## config.mk

```make
export PLATFORM = ihp-sg13g2
export DESIGN_NAME = adder_pipe
export DESIGN_NICKNAME = d
export VERILOG_FILES = /design/src/rtl/adder_pipe.sv
export SDC_FILE = /design/constraint.sdc
export NUM_CORES = 1
export LEC_CHECK = 0
export BUFFER_PORTS_ARGS = -buffer_cell sg13g2_buf_1
export CORE_UTILIZATION = 60
export CTS_CLUSTER_DIAMETER = 30
export DETAILED_ROUTE_END_ITERATION = 10
export GPL_TIMING_DRIVEN = 0
export PLACE_DENSITY = 0.83
export SLEW_MARGIN = 20
export SYNTH_ARGS = -nofsm -noshare
export SYNTH_HDL_FRONTEND = slang
export SYNTH_SLANG_ARGS = --single-unit
```

## constraint.sdc

```tcl
create_clock -name clk -period 2.2 [get_ports clk]
set_clock_uncertainty 0.2 [all_clocks]
set_input_delay 0.55 -clock clk [delete_from_list [all_inputs] [get_ports clk]]
set_output_delay 0.55 -clock clk [all_outputs]
set_load 0.02 [all_outputs]
```

## src/rtl/adder_pipe.sv

```systemverilog
// adder_pipe: pipelined add/subtract unit with a registered carry between slices.
// The operand width DATA_W is cut into CHUNK-bit slices and each pipeline stage
// adds one slice, so one operation is accepted per clock when the consumer keeps up.
// Optional feature macro: ADDER_PIPE_SAT_EN. When it is defined, a signed overflow
// clamps the sum to the signed limit in the final stage. When it is not defined,
// the sum wraps modulo 2^DATA_W.
module adder_pipe #(
  parameter int DATA_W = 16,
  parameter int CHUNK  = 4
) (
  input  logic              clk,
  input  logic              rst_n,
  input  logic              in_valid,
  output logic              in_ready,
  input  logic [DATA_W-1:0] a,
  input  logic [DATA_W-1:0] b,
  input  logic              cin,
  input  logic              sub,
  output logic              out_valid,
  input  logic              out_ready,
  output logic [DATA_W-1:0] sum,
  output logic              cout,
  output logic              ovf
);

  localparam int STAGES = DATA_W / CHUNK;
  localparam int MSB    = DATA_W - 1;

`ifdef ADDER_PIPE_SAT_EN
  function automatic logic signed [DATA_W-1:0] sat_sum(
    input logic signed [DATA_W-1:0] raw,
    input logic                     ov,
    input logic                     a_msb
  );
    logic signed [DATA_W-1:0] res;
    res = raw;
    if (ov) begin
      res = a_msb ? {1'b1, {(DATA_W-1){1'b0}}} : {1'b0, {(DATA_W-1){1'b1}}};
    end
    return res;
  endfunction
`endif

  // Level k holds the operands entering slice stage k. Level 0 is the
  // accepted operand set.
  logic signed [DATA_W-1:0] a_p  [STAGES];
  logic signed [DATA_W-1:0] bx_p [STAGES];
  logic        [DATA_W-1:0] ps_p [STAGES];
  logic                     c_p  [STAGES];
  logic                     vld_p[STAGES];

  // The final stage drives the output registers.
  logic signed [DATA_W-1:0] sum_pf;
  logic                     cout_pf;
  logic                     ovf_pf;
  logic                     vld_pf;

  logic        [CHUNK:0]    slc[STAGES];
  logic        [DATA_W-1:0] nps[STAGES];
  logic                     nc [STAGES];

  logic                     adv;
  logic        [DATA_W-1:0] bx_in;
  logic                     c0_in;
  logic        [DATA_W-1:0] raw_l;
  logic                     ovf_l;
  logic signed [DATA_W-1:0] sum_l;

  assign adv      = ~vld_pf | out_ready;
  assign in_ready = rst_n & adv;
  assign bx_in    = sub ? ~b : b;
  assign c0_in    = sub | cin;

  always_comb begin
    for (int k = 0; k < STAGES; k++) begin
      slc[k] = {1'b0, a_p[k][k*CHUNK +: CHUNK]}
             + {1'b0, bx_p[k][k*CHUNK +: CHUNK]}
             + {{CHUNK{1'b0}}, c_p[k]};
      nps[k] = ps_p[k];
      nps[k][k*CHUNK +: CHUNK] = slc[k][CHUNK-1:0];
      nc[k]  = slc[k][CHUNK];
    end
  end

  always_comb begin
    raw_l = nps[STAGES-1];
    ovf_l = (a_p[STAGES-1][MSB] == bx_p[STAGES-1][MSB]) &
            (raw_l[MSB] != a_p[STAGES-1][MSB]);
`ifdef ADDER_PIPE_SAT_EN
    sum_l = sat_sum($signed(raw_l), ovf_l, a_p[STAGES-1][MSB]);
`else
    sum_l = $signed(raw_l);
`endif
  end

  // Accept boundary, then the slice stage boundaries. Data moves only on adv.
  always_ff @(posedge clk) begin
    if (adv) begin
      a_p[0]  <= $signed(a);
      bx_p[0] <= $signed(bx_in);
      ps_p[0] <= '0;
      c_p[0]  <= c0_in;
      for (int k = 1; k < STAGES; k++) begin
        a_p[k]  <= a_p[k-1];
        bx_p[k] <= bx_p[k-1];
        ps_p[k] <= nps[k-1];
        c_p[k]  <= nc[k-1];
      end
    end
  end

  // Valid bits and the output stage: reset empties the whole pipe at once.
  always_ff @(posedge clk or negedge rst_n) begin
    if (!rst_n) begin
      for (int k = 0; k < STAGES; k++) begin
        vld_p[k] <= 1'b0;
      end
      vld_pf  <= 1'b0;
      sum_pf  <= '0;
      cout_pf <= 1'b0;
      ovf_pf  <= 1'b0;
    end else if (adv) begin
      vld_p[0] <= in_valid;
      for (int k = 1; k < STAGES; k++) begin
        vld_p[k] <= vld_p[k-1];
      end
      vld_pf  <= vld_p[STAGES-1];
      sum_pf  <= sum_l;
      cout_pf <= nc[STAGES-1];
      ovf_pf  <= ovf_l;
    end
  end

  assign out_valid = vld_pf;
  assign sum       = sum_pf;
  assign cout      = cout_pf;
  assign ovf       = ovf_pf;

endmodule
```

# Word-level counts from Yosys, hierarchy flattened
# Memories as Yosys holds them, arrays and structs flattened. A register that Yosys moved wholly into a read port is not among the register bits.
# Index checks and enable logic that the tools add are counted.
# classes
add_sub_neg,8
n_eq_ne,2
muxes,3
n_bitwise,6
reduce_logical,1
# ops
op,count
$add A4 B4 Y5,4
$add A5 B1 Y5,4
$mux W16,1
$not A16 Y16,1
$and A1 B1 Y1,2
$mux W1,2
$or A1 B1 Y1,2
$eq A1 B1 Y1,1
$logic_not A1 Y1,1
$ne A1 B1 Y1,1
$not A1 Y1,1
# totals
ff_bits,23
ram_bits,196
in_bits,38
elab_cells,32
n_memories,4
# mem_list
memory,depth,width,read_ports,rd_clocked_by_memory_dff,write_ports,line,source
a_p,4,16,4,0,4,46,logic signed [DATA_W-1:0] a_p [STAGES];
bx_p,4,16,4,0,4,47,logic signed [DATA_W-1:0] bx_p [STAGES];
ps_p,4,16,4,1,4,48,logic [DATA_W-1:0] ps_p [STAGES];
c_p,4,1,4,0,4,49,logic c_p [STAGES];

# Logic depth before layout (Yosys ltp)
# Gate-level depths: netlist of the first run.
# logic_depth
ltp_word,4
ltp_mapped,6
depth_no_buf,5

# Worst setup path after synthesis of the first run
# Ideal clock, no wire load.
# synth_timing
path_kind,input to output
start,input out_ready
end,output in_ready
arrival_ns,1.106
required_ns,1.450
setup_slack_ns,0.344
path_stages,5
n_path_buf,3
path_cell_list,nand2b_1 > buf_8 > buf_2 > buf_2 > and2_1
# synth_via
elab_chain_len,2
# synth_lines
element,line,source
"start, declared",20,"input logic out_ready,"
$or A1 B1 Y1,69,assign adv = ~vld_pf | out_ready;
$and A1 B1 Y1,70,assign in_ready = rst_n & adv;
"end, declared",14,"output logic in_ready,"
# Every way passes these cells.

# Worst setup path after layout of the first run
# Ends and elaborated chain as after synthesis.

==> results_dict.tcl, run 1 <==
set metrics [dict create \
    outcome "finished, violations left" \
    violations "fanout limit" \
    slowest_stage "nand2b_1" \
    area_growth_pct 22.2 \
    vias 3899 \
    dieArea_um2 28200 \
    p_per_area_nw_per_um2 716 \
    min_path_type "reg2reg" \
    gr-usage-all-layers 0.0871 \
    fmax_mhz 467 \
    synth_seq_cells 131 \
    cp-start-kind "primary input" \
    grt_overflow 0 \
    fanout_violations 1 \
    clkTransAtPathRegs_ns 0.03 \
    gp_congestion 0.477 \
    ir_drop_v 0.00468 \
    synth_area_um2 10600 \
    grt_pass1_wl_mm 27.8 \
    dp_cells 656 \
    drt_iter0_markers 177 \
    cts_tree "done" \
    fin_crit_ns 2.14 \
    period_share 0.974 \
    max_cap_violations 0 \
    synth-main-ff-cell "dfrbpq_1" \
    dieHeight_um 168 \
    synth_area_per_cell_um2 22.7 \
    grt_max_degree 17 \
    io_buffers 56 \
    stdcell_count 710 \
    cts_buffers 49 \
    initial_core_util 0.624 \
    wl_mm 17.4 \
    cp-startpoint "out_ready" \
    core-area_um2 17000 \
    yosysSeqAreaShare 0.604 \
    drc 0 \
    end_kind "output pin" \
    metal4_length_um 677 \
    dr_wl_metal3_mm 7.53 \
    drtAntennaViolNets 0 \
    tns_ns 0 \
    synth.distinct_cells 29 \
    fin_nets 747 \
    cp_common_cell "buf_8" \
    slew_viol_final 0 \
    detailed_place.area_um2 12000 \
    clockRootBuffer "buf_4" \
    yosysWarningCount 2 \
    clock-sinks 131 \
    cp_num_buf_inv 8 \
    wl_per_cell_um 24.6 \
    cp.required_ns 1.45 \
    worstMarginPinSlew_ns 0.301 \
    die_x_um 168 \
    reg2reg_from "out_valid$_DFFE_PN0P_" \
    max_slew_margin 0.880 \
    grt_pass1_vias 4143 \
    highest_layer "Metal5" \
    layout-drive-gt1-share 0.120 \
    cp_cell_sequence "buf_1, nand2b_1, buf_8, buf_8, buf_8, buf_8, buf_8, buf_16, and2_1, buf_8" \
    hold_start "bx_p[0][10]$_DFFE_PP_" \
    clk_latency_ns 0.42 \
    dr.pass1.iters 4 \
    setup_violations 0 \
    diodes 0 \
    avgViaCountPerCell 5.49 \
    fill_cells 660 \
    final-hold-violation-count 0 \
    cp_max_fo 8 \
    path_delay_family "buffers and inverters" \
    crit_path_max_incr_delay_ns 0.11 \
    synthCells 469 \
    io_pins 58 \
    crit_type "in2out" \
    clockBufferDepth 3 \
    fin_area_um2 13000 \
    h-tree-depth 5 \
    wl_metal2_mm 9.22 \
    n_tap_cell 0 \
    rows 34 \
    dp_hpwl_mm 13.0 \
    leakage_nw 353 \
    cp.arrival_ns 1.39 \
    grt_antenna_before_repair 0 \
]
-- cell usage in the layout (no fill, tap or decap) --
cell      Yosys  final
a21o_1        4      4
a21oi_1      12     12
a221oi_1      2      2
and2_1        6      6
buf_1         2     80
buf_16        0      1
buf_2        18     16
buf_4         1     34
buf_8         6     27
dfrbpq_1    131    130
dfrbpq_2      0      1
inv_1         3      6
mux2_1       96     96
mux2_2        1      1
nand2_1      46     46
nand2b_1      6      6
nand3_1       7      7
nand3b_1      1      1
nand4_1       1      1
nor2_1       22     22
nor2b_1       2      2
nor3_1        3      3
nor3_2        3      3
o21ai_1      43     43
or2_1         5      5
or2_2         1      1
or3_1         1      1
or4_2         1      1
tiehi         1    108
xnor2_1      31     31
xor2_1       13     13
-- worst min-delay path, cell delays in order (launching register included) --
cell and delay, ns:
dfrbpq_1 0.18, nand2_1 0.04, o21ai_1 0.04
-- worst paths after layout --
kind / endpoint / slack, ns / cells after the start
max: in_ready / 0.06 / 10
min: bx_p[0][10]$_DFFE_PP_ / 0.08 / 2
max reg2reg: bx_p[1][9]$_DFFE_PP_ / 0.45 / 8
min reg2reg: bx_p[0][10]$_DFFE_PP_ / 0.08 / 2
max in group asynchronous: out_valid$_DFFE_PN0P_ / 1.18 / 3
min in group asynchronous: sum[6]$_DFFE_PN0P_ / 0.27 / 2
-- logic make-up (layout without fill, tap and decap cells) --
logic type,Yosys count,count (layout),synth area share
DFF,131,131,0.604
muxes,97,97,0.166
and+or+nand+nor,105,105,0.0818
xor gates and xnor gates,44,44,0.0601
buffers and inverters,30,164,0.0330
other,1,108,0.000683
AOI/OAI and AO/OA,61,61,0.0545
-- layout make-up --
class                           instances  area [um^2]  share of cell area
Sequential cell                       131         6420               0.494
Multi-Input combinational cell        307         3850               0.296
Clock buffer                           49          856              0.0659
Tie cell                              108          784              0.0604
Timing Repair Buffer                   82          682              0.0525
Buffer                                 27          363              0.0279
Clock inverter                          3         16.3             0.00126
Inverter                                3         16.3             0.00126
-- metal layers --
metal / vias up / global-route usage
Metal1: 2075 / -
Metal2: 1708 / 0.224
Metal3: 114 / 0.133
Metal4: 2 / 0.00194
Metal5: - / 0
-- Yosys cell counts, drive strengths merged, types with 3 or more instances --
| cell type | instances | share of area |
|---|---|---|
| a21o | 4 | 0.0048 |
| a21oi | 12 | 0.010 |
| and2 | 6 | 0.0051 |
| buf | 27 | 0.031 |
| dfrbpq | 131 | 0.60 |
| inv | 3 | 0.0015 |
| mux2 | 97 | 0.17 |
| nand2 | 46 | 0.031 |
| nand2b | 6 | 0.0051 |
| nand3 | 7 | 0.0060 |
| nor2 | 22 | 0.015 |
| nor3 | 6 | 0.0072 |
| o21ai | 43 | 0.037 |
| or2 | 6 | 0.0053 |
| xnor2 | 31 | 0.042 |
| xor2 | 13 | 0.018 |
-- where the power goes --
group          switching (W)  total [W]  internal [W]
Combinational        0.00111    0.00242       0.00131
Clock               0.000663    0.00174       0.00108
Sequential          0.000460    0.00514       0.00468
-- metrics by stage --
step,util,setup slack (ns),hold WS (ns),power [W]
after floorplan,-,0.344,0.0621,0.00685
after global placement,0.693,0.0247,0.0712,0.00730
after detailed placement,0.704,-0.577,0.0764,0.00750
after CTS,0.759,0.00910,0.0865,0.00930
after global routing,0.763,-0.00335,0.0684,0.00978
final,0.763,0.0568,0.0835,0.00930
-- registers in the layout, summed over array words and instances, names as in the netlist --
| name | count |
|---|---|
| cout | 1 |
| bx_p | 40 |
| out_valid | 1 |
| ovf | 1 |
| c_p | 4 |
| sum | 16 |
| vld_p | 4 |
| a_p | 40 |
| ps_p | 24 |
-- repair_timing --
| item | in CTS | in global routing |
|---|---|---|
| resized for setup | 12 | 4 |
| hold buffers | 0 | 0 |
| setup buffers | 0 | 2 |
| setup endpoints to repair | 1 | 1 |
No activity file was read; power rests on OpenSTA's default activity.
==> run 2: changes to the inputs <==
- SETUP_SLACK_MARGIN: default -> 0.15
- clock period: 2.2 -> 2.6 ns (I/O delays scaled with it)
==> run 2 against run 1 <==
- the flow still finishes with violations (fanout limit)
- sequential share of layout area up 0.22 points
- worst hold slack about the same
- flip-flop and latch count did not move
- largest power group unchanged
- critical path depth unchanged
- cell area decreased by 0.48%
- utilization decreased by 0.36 points
==> results_dict.tcl, run 2 (synthesis results as in run 1) <==
set metrics [dict create \
    area_growth_pct 21.7 \
    cts_tree "done" \
    max_slew_margin 0.879 \
    cp.required_ns 1.75 \
    fin_nets 745 \
    cp-start-kind "primary input" \
    cp_max_fo 8 \
    grt_antenna_before_repair 0 \
    cp_num_buf_inv 8 \
    core-area_um2 17000 \
    clk_latency_ns 0.42 \
    violations "fanout limit" \
    dr.pass1.iters 4 \
    initial_core_util 0.624 \
    clkTransAtPathRegs_ns 0.03 \
    utilization 0.759 \
    hold_buffers 0 \
    max_cap_violations 0 \
    ir_drop_v 0.00395 \
    clockBufferDepth 3 \
    dp_cells 656 \
    leakage_nw 355 \
    tns_ns 0 \
    slew_viol_final 0 \
    rows 34 \
    dieHeight_um 168 \
    avgViaCountPerCell 5.46 \
    min_path_type "reg2reg" \
    r2r_end "bx_p[1][9]$_DFFE_PP_" \
    cp.arrival_ns 1.53 \
    cts_buffers 49 \
    grt_overflow 0 \
    drtAntennaViolNets 0 \
    io_buffers 56 \
    vias 3864 \
    reg2reg_from "out_valid$_DFFE_PN0P_" \
    layout_commonest_cell "dfrbpq_1" \
    fmax_mhz 420 \
    drt_iter0_markers 195 \
    crit_type "in2out" \
    p_per_area_nw_per_um2 607 \
    outcome "finished, violations left" \
    drc 0 \
    reg_top3 "a_p (40), bx_p (40), ps_p (24)" \
    period_share 0.915 \
    diodes 0 \
    reg2regPathDepth 7 \
    dp_hpwl_mm 13.0 \
    path_delay_family "buffers and inverters" \
    clock-sinks 131 \
    grt_max_degree 17 \
    final-hold-violation-count 0 \
    crit_path_max_incr_delay_ns 0.10 \
    grt_pass1_wl_mm 27.8 \
    rsz0062_at_grt "false" \
    clockRootBuffer "buf_4" \
    io_pins 58 \
    stdcell_count 708 \
    path_depth 10 \
    layout-drive-gt1-share 0.119 \
    n_tap_cell 0 \
    worstMarginPinSlew_ns 0.303 \
    fanout_violations 1 \
    end_kind "output pin" \
    final_cell_mix "131 x dfrbpq_1, 108 x tiehi, 96 x mux2_1, 78 x buf_1, 46 x nand2_1" \
    wl_mm 17.4 \
    crit_path_end "in_ready" \
    gr-usage-all-layers 0.0870 \
    cp_cell_sequence "buf_1, nand2b_1, buf_8, buf_4, buf_8, buf_8, buf_8, buf_8, and2_1, buf_2" \
    gp_congestion 0.477 \
    grt_pass1_vias 4143 \
    hold_slack_ns 0.0834 \
    slowest_stage "nand2b_1" \
    cp_common_cell "buf_8" \
    setup_violations 0 \
    cp-startpoint "out_ready" \
    h-tree-depth 5 \
    wl_per_cell_um 24.5 \
    fin_crit_ns 2.38 \
    rrSetupSlack_ns 0.92 \
    dieArea_um2 28200 \
    die_x_um 168 \
]
==> run 2: cell types whose count changed in the layout (fill, tap and decap cells not counted), sizes merged <==
cell and delta:
buf -2
==> run 2: worst min path at each step <==
stage | startpoint | end | slack (ns) | cells after the start
floorplan | bx_p[0][10]$_DFFE_PP_ | bx_p[0][10]$_DFFE_PP_ | 0.06 | 2
global placement | ps_p[3][10]$_DFFE_PP_ | ps_p[3][10]$_DFFE_PP_ | 0.07 | 2
detailed placement | bx_p[0][7]$_DFFE_PP_ | bx_p[0][7]$_DFFE_PP_ | 0.08 | 2
CTS | ps_p[1][1]$_DFFE_PP_ | ps_p[1][1]$_DFFE_PP_ | 0.09 | 2
global route | bx_p[0][6]$_DFFE_PP_ | bx_p[0][6]$_DFFE_PP_ | 0.09 | 2
finish | bx_p[0][10]$_DFFE_PP_ | bx_p[0][10]$_DFFE_PP_ | 0.08 | 2
==> run 2: power breakdown <==
part           total (W)  internal (W)  switching, W
registers        0.00435       0.00396      0.000393
logic            0.00202       0.00109      0.000931
clock network    0.00148      0.000915      0.000561
==> run 2: worst min-delay path, stage by stage (launching register included) <==
cell	delay (ns)
dfrbpq_1	0.18
nand2_1	0.04
o21ai_1	0.04
==> run 2: through the flow <==
step | setup slack (ns) | total power [W] | cell area, um^2
after floorplan | 0.544 | 0.00579 | 11400
after global placement | 0.225 | 0.00618 | 11800
after detailed placement | -0.377 | 0.00634 | 12000
after CTS | 0.164 | 0.00787 | 12900
after global routing | 0.152 | 0.00825 | 12900
final | 0.221 | 0.00785 | 12900
==> run 2: layout make-up <==
cell class                      instances  area [um^2]
Buffer                                 27          363
Timing Repair Buffer                   80          622
Fill cell                             663         4100
Clock buffer                           49          856
Tie cell                              108          784
Inverter                                3         16.3
Clock inverter                          3         16.3
Multi-Input combinational cell        307         3850
Sequential cell                       131         6420
==> run 2: timing repair <==
item	4_1_cts	5_1_grt
setup buffers	0	0
resized for setup	11	1
setup endpoints to repair	1	1
==> run 2: per-layer routing <==
metal | track usage | up-vias | routed length (um)
Metal5 | 0 | - | 0
Metal4 | 0.00194 | 0 | 708
Metal3 | 0.134 | 92 | 7490
Metal2 | 0.223 | 1701 | 9170
Metal1 | - | 2071 | -
